--- config.mk ---
export PLATFORM = asap7
export DESIGN_NAME = stream_mux_rr_flat
export DESIGN_NICKNAME = d
export VERILOG_FILES = /design/src/rtl/stream_mux_rr_if.sv /design/src/rtl/stream_mux_rr.sv /design/src/flat_wrapper.sv
export SDC_FILE = /design/constraint.sdc
export NUM_CORES = 1
export LEC_CHECK = 0
export ABC_CLOCK_PERIOD_IN_PS = 580
export CORE_MARGIN = 1
export CORE_UTILIZATION = 55
export CORNER = BC
export CTS_BUF_LIST = BUFx8_ASAP7_75t_R
export CTS_CLUSTER_SIZE = 25
export DETAILED_ROUTE_END_ITERATION = 6
export DONT_BUFFER_PORTS = 1
export GPL_TIMING_DRIVEN = 0
export HOLD_SLACK_MARGIN = 5.0
export PLACE_DENSITY = 0.84
export SLEW_MARGIN = 20
export SYNTH_ARGS = -nofsm -noshare
export SYNTH_HDL_FRONTEND = slang
export SYNTH_SLANG_ARGS = --single-unit
--- constraint.sdc ---
# times in ps, capacitances in fF
create_clock -name clk -period 580 [get_ports clk]
set_clock_uncertainty 15 [all_clocks]
set_input_delay 145 -clock clk [delete_from_list [all_inputs] [get_ports clk]]
set_output_delay 145 -clock clk [all_outputs]
set_load 5 [all_outputs]
--- src/rtl/stream_mux_rr_if.sv ---
// Handshake bundle for stream_mux_rr: N producer channels in, one registered stream out.
// The slave modport is the mux; the master modport is whoever drives producers and consumer.
interface stream_mux_rr_if #(
   parameter int NCH   = 4,
   parameter int WIDTH = 8
);
   localparam int SELW = (NCH <= 2) ? 1 : $clog2(NCH);

   logic                 mode;
   logic [SELW-1:0]      sel;
   logic [NCH*WIDTH-1:0] in_data;
   logic [NCH-1:0]       in_valid;
   logic [NCH-1:0]       in_last;
   logic [NCH-1:0]       in_ready;
   logic [WIDTH-1:0]     out_data;
   logic [SELW-1:0]      out_ch;
   logic                 out_valid;
   logic                 out_ready;

   modport master (
      output mode, sel, in_data, in_valid, in_last, out_ready,
      input  in_ready, out_data, out_ch, out_valid
   );

   modport slave (
      input  mode, sel, in_data, in_valid, in_last, out_ready,
      output in_ready, out_data, out_ch, out_valid
   );
endinterface

--- src/rtl/stream_mux_rr.sv ---
// Registered N-to-1 stream mux with manual select or round-robin arbitration.
// Optional packet lock in round-robin mode when STREAM_MUX_LOCK_EN is defined.
module stream_mux_rr #(
   parameter int NCH   = 4,
   parameter int WIDTH = 8
) (
   input  logic           clk,
   input  logic           rst_n,
   stream_mux_rr_if.slave bus
);
   localparam int SELW = (NCH <= 2) ? 1 : $clog2(NCH);
   localparam int NSEL = 1 << SELW;

   logic [WIDTH-1:0] r_out_data;
   logic [SELW-1:0]  r_out_ch;
   logic             r_out_valid;
   logic [SELW-1:0]  r_rr_ptr;

   logic             w_load;
   logic             w_accept;
   logic             w_has_win;
   logic [SELW-1:0]  w_win;
   logic             w_rr_found;
   logic [SELW-1:0]  w_rr_win;
   logic [SELW-1:0]  w_idx;
   logic             w_lock;
   logic [NSEL-1:0]  w_valid_ext;
   logic [WIDTH-1:0] w_chan [NCH];

   // Zero-padded valid vector so an out-of-range manual sel never finds a winner.
   generate
      if (NCH < NSEL) begin : g_pad
         assign w_valid_ext = {{(NSEL-NCH){1'b0}}, bus.in_valid};
      end else begin : g_nopad
         assign w_valid_ext = bus.in_valid;
      end
   endgenerate

   genvar gi;
   generate
      for (gi = 0; gi < NCH; gi++) begin : g_chan
         assign w_chan[gi]       = bus.in_data[gi*WIDTH +: WIDTH];
         assign bus.in_ready[gi] = w_load && w_has_win && (w_win == SELW'(gi));
      end
   endgenerate

   // Round-robin search starts one past the last granted channel.
   always_comb begin
      w_rr_found = 1'b0;
      w_rr_win   = r_rr_ptr;
      w_idx      = r_rr_ptr;
      for (int k = 1; k <= NCH; k++) begin
         w_idx = SELW'((int'(r_rr_ptr) + k) % NCH);
         if (!w_rr_found && bus.in_valid[w_idx]) begin
            w_rr_found = 1'b1;
            w_rr_win   = w_idx;
         end
      end
   end

   always_comb begin
      w_win     = bus.sel;
      w_has_win = w_valid_ext[bus.sel];
      if (bus.mode) begin
         if (w_lock) begin
            w_win     = r_rr_ptr;
            w_has_win = 1'b1;
         end else begin
            w_win     = w_rr_win;
            w_has_win = w_rr_found;
         end
      end
   end

   assign w_load   = !r_out_valid || bus.out_ready;
   assign w_accept = w_load && w_has_win && bus.in_valid[w_win];

   always_ff @(posedge clk or negedge rst_n) begin
      if (!rst_n) begin
         r_out_data  <= '0;
         r_out_ch    <= '0;
         r_out_valid <= 1'b0;
         r_rr_ptr    <= SELW'(NCH-1);
      end else if (w_load) begin
         if (w_accept) begin
            r_out_data  <= w_chan[w_win];
            r_out_ch    <= w_win;
            r_out_valid <= 1'b1;
            r_rr_ptr    <= w_win;
         end else begin
            r_out_valid <= 1'b0;
         end
      end
   end

`ifdef STREAM_MUX_LOCK_EN
   // While locked, the locked channel is always r_rr_ptr since only it can be accepted.
   logic r_lock;
   always_ff @(posedge clk or negedge rst_n) begin
      if (!rst_n) begin
         r_lock <= 1'b0;
      end else if (!bus.mode) begin
         r_lock <= 1'b0;
      end else if (w_accept) begin
         r_lock <= !bus.in_last[w_win];
      end
   end
   assign w_lock = r_lock;
`else
   wire w_unused_last = ^bus.in_last;
   assign w_lock = 1'b0;
`endif

   assign bus.out_data  = r_out_data;
   assign bus.out_ch    = r_out_ch;
   assign bus.out_valid = r_out_valid;
endmodule

--- src/flat_wrapper.sv ---
// flat-port wrapper written by rule: the top's interface ports become plain ports
module stream_mux_rr_flat 
#(
   parameter int NCH   = 4,
   parameter int WIDTH = 8
)
  (clk, rst_n, bus_mode, bus_sel, bus_in_data, bus_in_valid, bus_in_last, bus_out_ready, bus_in_ready, bus_out_data, bus_out_ch, bus_out_valid);
  stream_mux_rr_if #(.NCH(NCH), .WIDTH(WIDTH)) bus_i ();
  input  logic clk;
  input  logic rst_n;
  input wire logic [$bits(bus_i.mode)-1:0] bus_mode;
  input wire logic [$bits(bus_i.sel)-1:0] bus_sel;
  input wire logic [$bits(bus_i.in_data)-1:0] bus_in_data;
  input wire logic [$bits(bus_i.in_valid)-1:0] bus_in_valid;
  input wire logic [$bits(bus_i.in_last)-1:0] bus_in_last;
  input wire logic [$bits(bus_i.out_ready)-1:0] bus_out_ready;
  output wire logic [$bits(bus_i.in_ready)-1:0] bus_in_ready;
  output wire logic [$bits(bus_i.out_data)-1:0] bus_out_data;
  output wire logic [$bits(bus_i.out_ch)-1:0] bus_out_ch;
  output wire logic [$bits(bus_i.out_valid)-1:0] bus_out_valid;
  assign bus_i.mode = bus_mode;
  assign bus_i.sel = bus_sel;
  assign bus_i.in_data = bus_in_data;
  assign bus_i.in_valid = bus_in_valid;
  assign bus_i.in_last = bus_in_last;
  assign bus_i.out_ready = bus_out_ready;
  assign bus_in_ready = bus_i.in_ready;
  assign bus_out_data = bus_i.out_data;
  assign bus_out_ch = bus_i.out_ch;
  assign bus_out_valid = bus_i.out_valid;
  stream_mux_rr #(.NCH(NCH), .WIDTH(WIDTH)) u_core (.clk(clk), .rst_n(rst_n), .bus(bus_i));
endmodule
--- asap7_excerpts/config.mk ---
# From asap7/config.mk (excerpt)
# A value set with ?= is a default, which the design's own settings replace.
export DONT_USE_CELLS          = *x1p*_ASAP7* *xp*_ASAP7*
export DONT_USE_CELLS          += SDF* ICG*
export IO_PLACER_H             ?= M4
export IO_PLACER_V             ?= M5
export MIN_ROUTING_LAYER       ?= M2
export MIN_CLK_ROUTING_LAYER   ?= M4
export MAX_ROUTING_LAYER       ?= M7
--- asap7_excerpts/tech.lef ---
# From asap7/lef/asap7_tech_1x_201209.lef (excerpt)
LAYER M1
  TYPE ROUTING ;
  DIRECTION VERTICAL ;
  PITCH 0.036 ;
  WIDTH 0.018 ;
END M1
LAYER M2
  TYPE ROUTING ;
  DIRECTION HORIZONTAL ;
  WIDTH 0.018 ;
  PITCH 0.045 0.036 ;
END M2
LAYER M3
  TYPE ROUTING ;
  DIRECTION VERTICAL ;
  PITCH 0.036 ;
  WIDTH 0.018 ;
END M3
LAYER M4
  TYPE ROUTING ;
  DIRECTION HORIZONTAL ;
  PITCH 0.048 ;
  WIDTH 0.024 ;
END M4
LAYER M5
  TYPE ROUTING ;
  DIRECTION VERTICAL ;
  PITCH 0.048 ;
  WIDTH 0.024 ;
END M5
LAYER M6
  TYPE ROUTING ;
  DIRECTION HORIZONTAL ;
  PITCH 0.064 ;
  WIDTH 0.032 ;
END M6
LAYER M7
  TYPE ROUTING ;
  DIRECTION VERTICAL ;
  PITCH 0.064 ;
  WIDTH 0.032 ;
  TYPE ROUTING ;
  DIRECTION VERTICAL ;
END M7
# From asap7/lef/asap7sc7p5t_28_R_1x_220121a.lef (excerpt)
SITE asap7sc7p5t
  CLASS CORE ;
  SIZE 0.054 BY 0.270 ;
END asap7sc7p5t
--- asap7_excerpts/setRC.tcl ---
# From asap7/setRC.tcl (excerpt)
# kohm/um and fF/um, for estimates until the routed wires are extracted.
set_layer_rc -layer M2 -resistance 4.62311E-02 -capacitance 1.84542E-01
set_layer_rc -layer M3 -resistance 3.63251E-02 -capacitance 1.53955E-01
set_layer_rc -layer M4 -resistance 2.03083E-02 -capacitance 1.89434E-01
set_layer_rc -layer M5 -resistance 1.93005E-02 -capacitance 1.71593E-01
set_layer_rc -layer M6 -resistance 1.18619E-02 -capacitance 1.76146E-01
set_layer_rc -layer M7 -resistance 1.25311E-02 -capacitance 1.47030E-01
set_wire_rc -signal -resistance 3.23151E-02 -capacitance 1.73323E-01
set_wire_rc -clock -resistance 5.13971E-02 -capacitance 1.44549E-01
--- asap7_excerpts/cells.lib ---
/* An excerpt, not the whole library; the values are those that the flow read. It holds, for a
   selection of cell families, the type with the most total area after synthesis of run 1. Some
   cells of the worst setup path after layout of run 1 are included. Delay tables are given for some
   arcs of that path, cut to the rows and columns near its slews and loads. Of an arc's conditions,
   only those that set its delay on the path are kept. The other tables are samples, cut to their
   first index points. All files have the units and conditions of the first. Everything else is left
   out. */
/* asap7/lib/NLDM/asap7sc7p5t_AO_RVT_FF_nldm_211120.lib.gz */
library (asap7sc7p5t_AO_RVT_FF_nldm_211120) {
  delay_model : table_lookup;
  capacitive_load_unit (1,ff);
  leakage_power_unit : "1pW";
  time_unit : "1ps";
  voltage_unit : "1V";
  nom_temperature : 0;
  nom_voltage : 0.77;
  operating_conditions (PVT_0P77V_0C) {
    process : 1;
    temperature : 0;
    voltage : 0.77;
  }
  lu_table_template (delay_template_7x7_x1) {
    variable_1 : input_net_transition;
    variable_2 : total_output_net_capacitance;
  }
  power_lut_template (power_template_7x7_x1) {
    variable_1 : input_transition_time;
    variable_2 : total_output_net_capacitance;
  }
  cell (AO21x1_ASAP7_75t_R) {
    area : 0.08748;
    leakage_power () {
      value : 82.0151;
    }
    pin (Y) {
      direction : output;
      function : "(A1 * A2) + (B)";
      internal_power () {
        related_pin : "B";
        when : "(!A1 * !A2)";
        rise_power (power_template_7x7_x1) {
          index_1 ("5, 10, 20");
          index_2 ("0.72, 1.44");
          values ( \
            "0.124563, 0.130423", \
            "0.118582, 0.123404", \
            "0.11508, 0.119451" \
          );
        }
      }
    }
    pin (A1) {
      direction : input;
      capacitance : 0.620008;
    }
    pin (A2) {
      direction : input;
      capacitance : 0.634173;
    }
    pin (B) {
      direction : input;
      capacitance : 0.634463;
    }
  }
  cell (AO222x2_ASAP7_75t_R) {
    area : 0.17496;
    pin (Y) {
      direction : output;
      function : "(A1 * A2) + (B1 * B2) + (C1 * C2)";
      timing () {
        related_pin : "B2";
        timing_sense : positive_unate;
        timing_type : combinational;
        when : "(A1 * !A2 * B1 * C1 * !C2)";
        cell_fall (delay_template_7x7_x1) {
          index_1 ("5, 10");
          index_2 ("1.44, 2.88");
          values ( \
            "30.3932, 33.5369", \
            "31.5812, 34.7253" \
          );
        }
      }
    }
    pin (A1) {
      direction : input;
      capacitance : 0.612009;
    }
    pin (A2) {
      direction : input;
      capacitance : 0.577875;
    }
    pin (B1) {
      direction : input;
      capacitance : 0.608173;
    }
    pin (B2) {
      direction : input;
      capacitance : 0.561761;
    }
    pin (C1) {
      direction : input;
      capacitance : 0.652363;
    }
    pin (C2) {
      direction : input;
      capacitance : 0.609353;
    }
  }
}
/* asap7/lib/NLDM/asap7sc7p5t_INVBUF_RVT_FF_nldm_220122.lib.gz */
library (asap7sc7p5t_INVBUF_RVT_FF_nldm_211120) {
  lu_table_template (delay_template_7x7_x1) {
    variable_1 : input_net_transition;
    variable_2 : total_output_net_capacitance;
  }
  cell (BUFx6f_ASAP7_75t_R) {
    area : 0.1458;
    leakage_power () {
      value : 260.93;
    }
    pin (Y) {
      direction : output;
      function : "A";
      timing () {
        related_pin : "A";
        timing_sense : positive_unate;
        timing_type : combinational;
        cell_fall (delay_template_7x7_x1) {
          index_1 ("5, 10");
          index_2 ("2.88, 5.76, 11.52");
          values ( \
            "11.6621, 13.293, 16.0337", \
            "13.3651, 14.9841, 17.745" \
          );
        }
      }
    }
    pin (A) {
      direction : input;
      capacitance : 1.33316;
    }
  }
  cell (INVx2_ASAP7_75t_R) {
    area : 0.05832;
    pin (Y) {
      direction : output;
      function : "!A";
      timing () {
        related_pin : "A";
        timing_sense : negative_unate;
        timing_type : combinational;
        cell_fall (delay_template_7x7_x1) {
          index_1 ("10, 20, 40");
          index_2 ("1.44, 2.88, 5.76");
          values ( \
            "5.5889, 7.70026, 11.1566", \
            "7.02784, 9.84565, 14.151", \
            "8.81972, 12.6278, 18.3764" \
          );
        }
      }
    }
    pin (A) {
      direction : input;
      capacitance : 1.32045;
    }
  }
}
/* asap7/lib/NLDM/asap7sc7p5t_OA_RVT_FF_nldm_211120.lib.gz */
library (asap7sc7p5t_OA_RVT_FF_nldm_211120) {
  lu_table_template (delay_template_7x7_x1) {
    variable_1 : input_net_transition;
    variable_2 : total_output_net_capacitance;
  }
  cell (OA21x2_ASAP7_75t_R) {
    area : 0.10206;
    leakage_power () {
      value : 118.393;
    }
    pin (Y) {
      direction : output;
      function : "(A1 * B) + (A2 * B)";
      timing () {
        related_pin : "B";
        timing_sense : positive_unate;
        timing_type : combinational;
        when : "(A1 * !A2)";
        cell_fall (delay_template_7x7_x1) {
          index_1 ("5, 10, 20, 40");
          index_2 ("1.44, 2.88");
          values ( \
            "12.4676, 14.6307", \
            "14.1212, 16.2854", \
            "17.225, 19.4093", \
            "21.69, 24.0173" \
          );
        }
      }
    }
    pin (A1) {
      direction : input;
      capacitance : 0.618357;
    }
    pin (A2) {
      direction : input;
      capacitance : 0.64849;
    }
    pin (B) {
      direction : input;
      capacitance : 0.636321;
    }
  }
}
/* asap7/lib/NLDM/asap7sc7p5t_SEQ_RVT_FF_nldm_220123.lib */
library (asap7sc7p5t_SEQ_RVT_FF_nldm_220123) {
  power_lut_template (passive_power_template_7x1) {
    variable_1 : input_transition_time;
  }
  cell (DFFASRHQNx1_ASAP7_75t_R) {
    area : 0.37908;
    leakage_power () {
      value : 190.671;
    }
    pin (QN) {
      direction : output;
      function : "IQN";
    }
    pin (CLK) {
      direction : input;
      capacitance : 0.503152;
      internal_power () {
        when : "(!D * !RESETN * !SETN * !QN)";
        rise_power (passive_power_template_7x1) {
          index_1 ("5, 10");
          values ( \
            "0.3345, 0.32966" \
          );
        }
      }
    }
    pin (D) {
      direction : input;
      capacitance : 0.623429;
    }
    pin (RESETN) {
      direction : input;
      capacitance : 0.802909;
    }
    pin (SETN) {
      direction : input;
      capacitance : 1.16446;
    }
    ff (IQN,IQNN) {
      clear : "!SETN";
      clocked_on : "CLK";
      next_state : "!D";
      preset : "!RESETN";
    }
  }
}
The excerpt's cells in the synthesized netlist of run 1:

Cells by type
* DFFASRHQNx1: number 13, area of all instances 4.928 µm²
* AO21x1: number 21, area of all instances 1.837 µm²
* OA21x2: number 17, area of all instances 1.735 µm²
* BUFx6f: number 7, area of all instances 1.021 µm²
* AO222x2: number 1, area of all instances 0.175 µm²
* INVx2: number 1, area of all instances 0.058 µm²
* other types (19): number 54, area of all instances 5.263 µm²
* total: number 114, area of all instances 15.017 µm²

Cell delays on the worst setup path of the routed design of run 1:

With extracted wires. A load is pins plus wire; the timer also models wire resistance, so a delay can differ from the table's value at that load.

* path kind: input to output
* input arrival: 145.0 ps

Arc by arc
* BUFx6f: timing arc A -> Y, edge in and out rise -> rise, input wire delay 0.1 ps, slew at the input 0.2 ps, fanout 7, output load 6.89 fF, arc delay 11.8 ps
* INVx2: timing arc A -> Y, edge in and out rise -> fall, input wire delay 0.2 ps, slew at the input 10.4 ps, fanout 1, output load 1.16 fF, arc delay 5.2 ps
* AND2x4: timing arc B -> Y, edge in and out fall -> fall, input wire delay 0.1 ps, slew at the input 5.7 ps, fanout 3, output load 2.79 fF, arc delay 13.5 ps
* AO222x2: timing arc B2 -> Y, edge in and out fall -> fall, input wire delay 0.1 ps, slew at the input 7.0 ps, fanout 2, output load 1.75 fF, arc delay 31.5 ps
* OA21x2: timing arc B -> Y, edge in and out fall -> fall, input wire delay 0.2 ps, slew at the input 12.2 ps, fanout 1, output load 1.52 fF, arc delay 14.9 ps
* BUFx6f: timing arc A -> Y, edge in and out fall -> fall, input wire delay 0.1 ps, slew at the input 8.5 ps, fanout 8, output load 8.81 fF, arc delay 15.6 ps
* BUFx3: timing arc A -> Y, edge in and out fall -> fall, input wire delay 0.5 ps, slew at the input 11.6 ps, fanout 10, output load 9.81 fF, arc delay 21.6 ps
* AND3x1: timing arc C -> Y, edge in and out fall -> fall, input wire delay 0.6 ps, slew at the input 20.7 ps, fanout 1, output load 5.41 fF, arc delay 27.2 ps

* data arrival time: 288.9 ps
* data required time: 420.0 ps
* path slack: 131.1 ps

==> metrics.txt, run 1 <==
outcome=finished, final reports clean; WP data required=420 ps; Iteration-0 DRC Markers=35; Chip Width=7.225 um; Port-buffer cells=0; Yosys reg bits=13; detailed placement HPWL=270.1 um; Post-Syn Area=15.02 um2; crit start category=primary input; most common cell in the netlist=AO21x1; reg2reg path depth=8; ordered list of cells on the worst path=BUFx6f, INVx2, AND2x4, AO222x2, OA21x2, BUFx6f, BUFx3, AND3x1; fraction of final layout cells sized beyond drive strength 1=36.92%; Mean Syn Cell Area=0.1317 um2; CP max stage cell=AO222x2; critical-path maximum fanout=10; Post-synth top cells=AO21x1, INVx1, OA21x2; number of I/O pins=61; setup repair bufs after CTS=0; Ys Warns=1; LEAKAGE=8.414 nW; WHS=23.41 ps; First-pass DRT Iterations=3; Hold Path Origin=u_core.bus.out_ch[0]$_DFFE_PN0P_; drt wl/cell=1.845 um; Cell Count, Final, Fillers Out=168; asr flop ratio synth=100.0%; global-route wire length before repair=485 um; Clock Latency Late Sink=33 ps; row count=19; Yosys top cell area share=32.82%; Slew @ Worst Pin=47.60 ps; root buffer cell=BUFx8; Post-CTS Resized=0; Hold Crit Depth=1; cts hold-fix bufs=0; crit path capture type=output pin; TritonCTS Buffers=3; clk slew on worst S/H paths=9 ps; Synth Instances=114; P per Cell Area=9261 nW/um2; Max Cap Viol=0; grt total ovfl=0; core area=26.59 um2; via count=1,129; antenna cell count=0; WP data arrival=289 ps; Area contributors post-synth=DFFASRHQNx1, AO21x1, OA21x2, OA222x2, BUFx6f; Placed Cells=164; Synth area leader=DFFASRHQNx1; setup TNS=0 ps; crit-path most repeated cell=BUFx6f; overall global routing resource usage=7.488%; peak supply drop=4194 uV; Final ANT Viol Nets=0; maximum clock rate=2228 MHz; type of the worst min-delay path=reg2reg; R2R Path Start=u_core.r_rr_ptr[0]$_DFFE_PN1P_; largest net degree at the start of global routing=14; final setup margin=131.1 ps; Max H-tree Level=1; pre-CTS setup slack=131.9 ps; die area=52.20 um2; CTS tree=built; critical path type=in2out; Reg2Reg Setup Slack=348 ps; final worst-path cycle share=77.40%; hold-critical path endpoint=u_core.bus.out_ch[0]$_DFFE_PN0P_; gpl congestion=0.5157; vias in the first global route=1,077; initial core utilization=56.47%; # fillers=161; final setup fails=0; reg2reg end=u_core.bus.out_data[5]$_DFFE_PN0P_; final WL=310 um; final hold viol count=0; Tmin final=448.9 ps; CP peak stage delay=31 ps; Sink Count=13; Die Y=7.225 um; Slew HR=85.13%; DRC errors left=0; register area share after synthesis=32.82%; Vias/cell=6.720; Bufs on Longest Clock Path=2; max-slew violation count=0; Netlist cell types=25; area growth from synthesis to layout=14.66%; Final #Nets=177; Most used DFF post-synth=DFFASRHQNx1; RSZ-0062 raised after global routing=false
[cell families (layout without fill, tap and decap cells)]
logic type             after synthesis  in the layout  synth area share [%]
other                                1             13                0.2913
AOI/OAI and AO/OA                   57             57                 42.72
buffers and inverters               27             31                 13.20
DFF                                 13             13                 32.82
and+or+nand+nor                     16             16                 10.97
[metrics by stage]
step	cell area [um2]	util (%)	power [W]
CTS	17.22	64.75	0.0001603
finish	17.22	64.75	0.0001595
floorplan	15.54	-	0.0001197
global placement	16.65	62.61	0.0001245
detailed placement	16.65	62.61	0.0001256
global route	17.22	64.75	0.0001645
[report_power, final]
group,internal (W),switching [W],total [W]
Sequential,0.0000449,0.00000540,0.0000503
Combinational,0.0000317,0.0000425,0.0000742
Clock,0.0000237,0.0000113,0.0000350
[layout by cell type (no fill, tap or decap)]
cell	netlist	routed
AND2x2	2	2
OA222x2	8	8
AND2x4	1	1
TIEHIx1	1	13
DFFASRHQNx1	13	13
INVx2	1	1
OA211x2	3	3
AO22x1	1	1
NAND2x1	2	2
NOR2x2	1	1
AND3x1	2	2
BUFx8	0	3
AO222x2	1	1
BUFx6f	7	7
INVx1	17	18
AO21x1	21	21
AOI21x1	1	1
OR4x1	1	1
NOR2x1	4	4
OR3x1	1	1
OAI21x1	4	4
NAND2x2	2	2
BUFx2	1	1
BUFx3	1	1
OA21x2	17	17
AOI221x1	1	1
[final cells by class]
cell class / count / area, um2 / area share [%]
tie cells: 13 / 0.5686 / 3.302
flip-flops and latches: 13 / 4.928 / 28.62
multi-input cells: 73 / 8.063 / 46.82
clock inverters: 1 / 0.04374 / 0.2540
inverters: 18 / 0.8019 / 4.657
well taps: 38 / 1.108 / 6.435
clock buffers: 3 / 0.5249 / 3.048
plain buffers: 9 / 1.181 / 6.859
[worst max-delay path, delay by kind of cell]
family | cells | cell delay, ps
AOI/OAI and AO/OA | 2 | 46
buffers and inverters | 4 | 54
and+or+nand+nor | 2 | 41
[worst max-delay path by stage]
stage,start,end,cells after the start
2_1_floorplan,bus_mode,bus_in_ready[1],8
3_3_place_gp,bus_mode,bus_in_ready[3],8
3_5_place_dp,bus_mode,bus_in_ready[1],8
4_1_cts,bus_mode,bus_in_ready[1],8
5_1_grt,bus_mode,bus_in_ready[3],8
6_report,bus_mode,bus_in_ready[3],8
[metal layers]
| metal | wire (um) | global-route usage [%] | part of all wire, % | up-vias |
|---|---|---|---|---|
| M6 | 0 | 0 | 0 | 0 |
| M3 | 134 | 13.97 | 43 | 111 |
| M2 | 92 | 14.64 | 30 | 556 |
| M1 | - | - | - | 427 |
| M7 | 0 | 0 | 0 | - |
| M5 | 30 | 4.817 | 9.7 | 0 |
| M4 | 52 | 3.818 | 17 | 35 |
[state kept, by name, indices dropped and copies added, names as in the netlist]
name	flops
u_core.bus.out_data	8
u_core.r_rr_ptr	2
u_core.bus.out_ch	2
u_core.bus.out_valid	1
(Power assumes the default switching activity.)
==> run 2, diff against run 1 <==
--- a/config.mk
+++ b/config.mk
@@ -5,7 +5,7 @@
 export SDC_FILE = /design/constraint.sdc
 export NUM_CORES = 1
 export LEC_CHECK = 0
-export ABC_CLOCK_PERIOD_IN_PS = 580
+export ABC_CLOCK_PERIOD_IN_PS = 380
 export CORE_MARGIN = 1
 export CORE_UTILIZATION = 55
 export CORNER = BC
@@ -15,7 +15,7 @@
 export DONT_BUFFER_PORTS = 1
 export GPL_TIMING_DRIVEN = 0
 export HOLD_SLACK_MARGIN = 5.0
-export PLACE_DENSITY = 0.84
+export PLACE_DENSITY = 0.87
 export SLEW_MARGIN = 20
 export SYNTH_ARGS = -nofsm -noshare
 export SYNTH_HDL_FRONTEND = slang
==> constraint.sdc (replaced) <==
# times in ps, capacitances in fF
create_clock -name clk -period 380 [get_ports clk]
set_clock_uncertainty 15 [all_clocks]
set_input_delay 95 -clock clk [delete_from_list [all_inputs] [get_ports clk]]
set_output_delay 95 -clock clk [all_outputs]
set_load 5 [all_outputs]
==> metrics.txt, run 2 (synthesis gave the netlist of run 1 again) <==
WP data arrival=239 ps (was 289 ps); reg2reg path depth=8 (unchanged); crit path capture type=output pin (unchanged); number of I/O pins=61 (unchanged); P per Cell Area=14,120 nW/um2 (was 9261 nW/um2); critical-path maximum fanout=10 (unchanged); critical path type=in2out (unchanged); Vias/cell=6.571 (was 6.720); Final ANT Viol Nets=0 (unchanged); antenna cell count=0 (unchanged); Port-buffer cells=0 (unchanged); final setup fails=0 (unchanged); final WL=304 um (was 310 um); detailed placement HPWL=267.9 um (was 270.1 um); crit start category=primary input (unchanged); Max H-tree Level=1 (unchanged); Slew @ Worst Pin=47.50 ps (was 47.60 ps); drt wl/cell=1.810 um (was 1.845 um); gpl congestion=0.5437 (was 0.5157); Hold Crit Depth=1 (unchanged); WP data required=270 ps (was 420 ps); Cell Count, Final, Fillers Out=168 (unchanged); largest net degree at the start of global routing=14 (unchanged); root buffer cell=BUFx8 (unchanged); most frequent cells in the layout=AO21x1, INVx1, OA21x2, DFFASRHQNx1, TIEHIx1 (unchanged); First-pass DRT Iterations=3 (unchanged); CTS tree=built (unchanged); Final #Nets=177 (unchanged); M2 WL=94 um (was 92 um); global-route wire length before repair=504 um (was 485 um); Post-CTS Resized=0 (unchanged); type of the worst min-delay path=reg2reg (unchanged); # fillers=163 (was 161); Top Layer Used=M5 (unchanged); core area=26.59 um2 (unchanged); Max Cap Viol=0 (unchanged); Die Y=7.225 um (unchanged); max-slew violation count=0 (unchanged); vias in the first global route=1,092 (was 1,077); Placed Cells=164 (unchanged); die area=52.20 um2 (unchanged); Bufs on Longest Clock Path=2 (unchanged); M4 wire len=49 um (was 52 um); fraction of final layout cells sized beyond drive strength 1=36.92% (unchanged); row count=19 (unchanged); WL M3=128 um (was 134 um); maximum clock rate=2867 MHz; multi-input logic area=8.063 um2 (unchanged); Tmin final=348.8 ps; overall global routing resource usage=7.733% (was 7.488%); Clock Latency Late Sink=32 ps (was 33 ps); WHS=24.01 ps (was 23.41 ps); Chip Width=7.225 um (unchanged); setup repair bufs after CTS=0 (unchanged); cts hold-fix bufs=0 (unchanged); most common cell after layout, fill and taps aside=AO21x1 (unchanged); initial core utilization=56.47% (unchanged); final hold viol count=0 (unchanged); Iteration-0 DRC Markers=35 (unchanged); setup TNS=0 ps (unchanged); Storage cell area=4.928 um2 (unchanged); Tot Pwr=0.0002431 W (was 0.0001595 W); grt total ovfl=0 (unchanged); outcome=finished, final reports clean (unchanged); Slew HR=85.16% (was 85.13%); DRC errors left=0 (unchanged); LEAKAGE=8.414 nW (unchanged); TritonCTS Buffers=3 (unchanged); max FFs per register=8 (unchanged); area growth from synthesis to layout=14.66% (unchanged); via count=1,104 (was 1,129); final worst-path cycle share=91.78%; peak supply drop=6376 uV (was 4194 uV); clk slew on worst S/H paths=9 ps (about the same); RSZ-0062 raised after global routing=false (unchanged); Sink Count=13 (unchanged)
[run 2: cell counts in the layout (fill, tap and decap cells not counted)]
Identical to the previous run, type by type.
[run 2: power breakdown]
group          switching [W]  internal (W)
sequential        0.00000850     0.0000685
clock              0.0000171     0.0000362
combinational      0.0000644     0.0000483
total              0.0000899      0.000153
[run 2: critical path: stages]
cell and delay, ps:
BUFx6f 12, INVx2 5, AND2x4 14, AO222x2 31
OA21x2 15, BUFx6f 15, BUFx3 22, AND3x1 27
[run 2: layer usage]
layer	GRT usage, %	vias up
M6	0	0
M5	4.734	0
M1	-	427
M4	4.143	35
M3	13.66	108
M7	0	-
M2	16.09	534
[run 2: final timing paths]
| kind | start | endpoint | slack (ps) |
|---|---|---|---|
| worst max-delay path | bus_mode | bus_in_ready[1] | 31 |
| worst min-delay path | u_core.bus.out_ch[0]$_DFFE_PN0P_ | u_core.bus.out_ch[0]$_DFFE_PN0P_ | 24 |
| worst max register to register | u_core.r_rr_ptr[0]$_DFFE_PN1P_ | u_core.bus.out_data[4]$_DFFE_PN0P_ | 147 |
| worst min register to register | u_core.bus.out_ch[0]$_DFFE_PN0P_ | u_core.bus.out_ch[0]$_DFFE_PN0P_ | 24 |
| max in group asynchronous | rst_n | u_core.r_rr_ptr[0]$_DFFE_PN1P_ | 304 |
| min in group asynchronous | rst_n | u_core.r_rr_ptr[0]$_DFFE_PN1P_ | 25 |
[run 2: per-stage QoR]
step | area (um2) | util (%) | setup WS [ps]
4_1_cts | 17.22 | 64.75 | 31.99
6_report | 17.22 | 64.75 | 31.25
3_5_place_dp | 16.65 | 62.61 | 32.18
3_3_place_gp | 16.65 | 62.61 | 32.66
5_1_grt | 17.22 | 64.75 | 27.79
2_1_floorplan | 15.54 | - | 38.93
[run 2: cell type report]
| cell class | instances | share of cell area, % |
|---|---|---|
| sequential | 13 | 28.62 |
| inverter | 18 | 4.657 |
| multi-input combinational | 73 | 46.82 |
| clock inverter | 1 | 0.2540 |
| tie | 13 | 3.302 |
| tap | 38 | 6.435 |
| clock buffer | 3 | 3.048 |
| buffer | 9 | 6.859 |
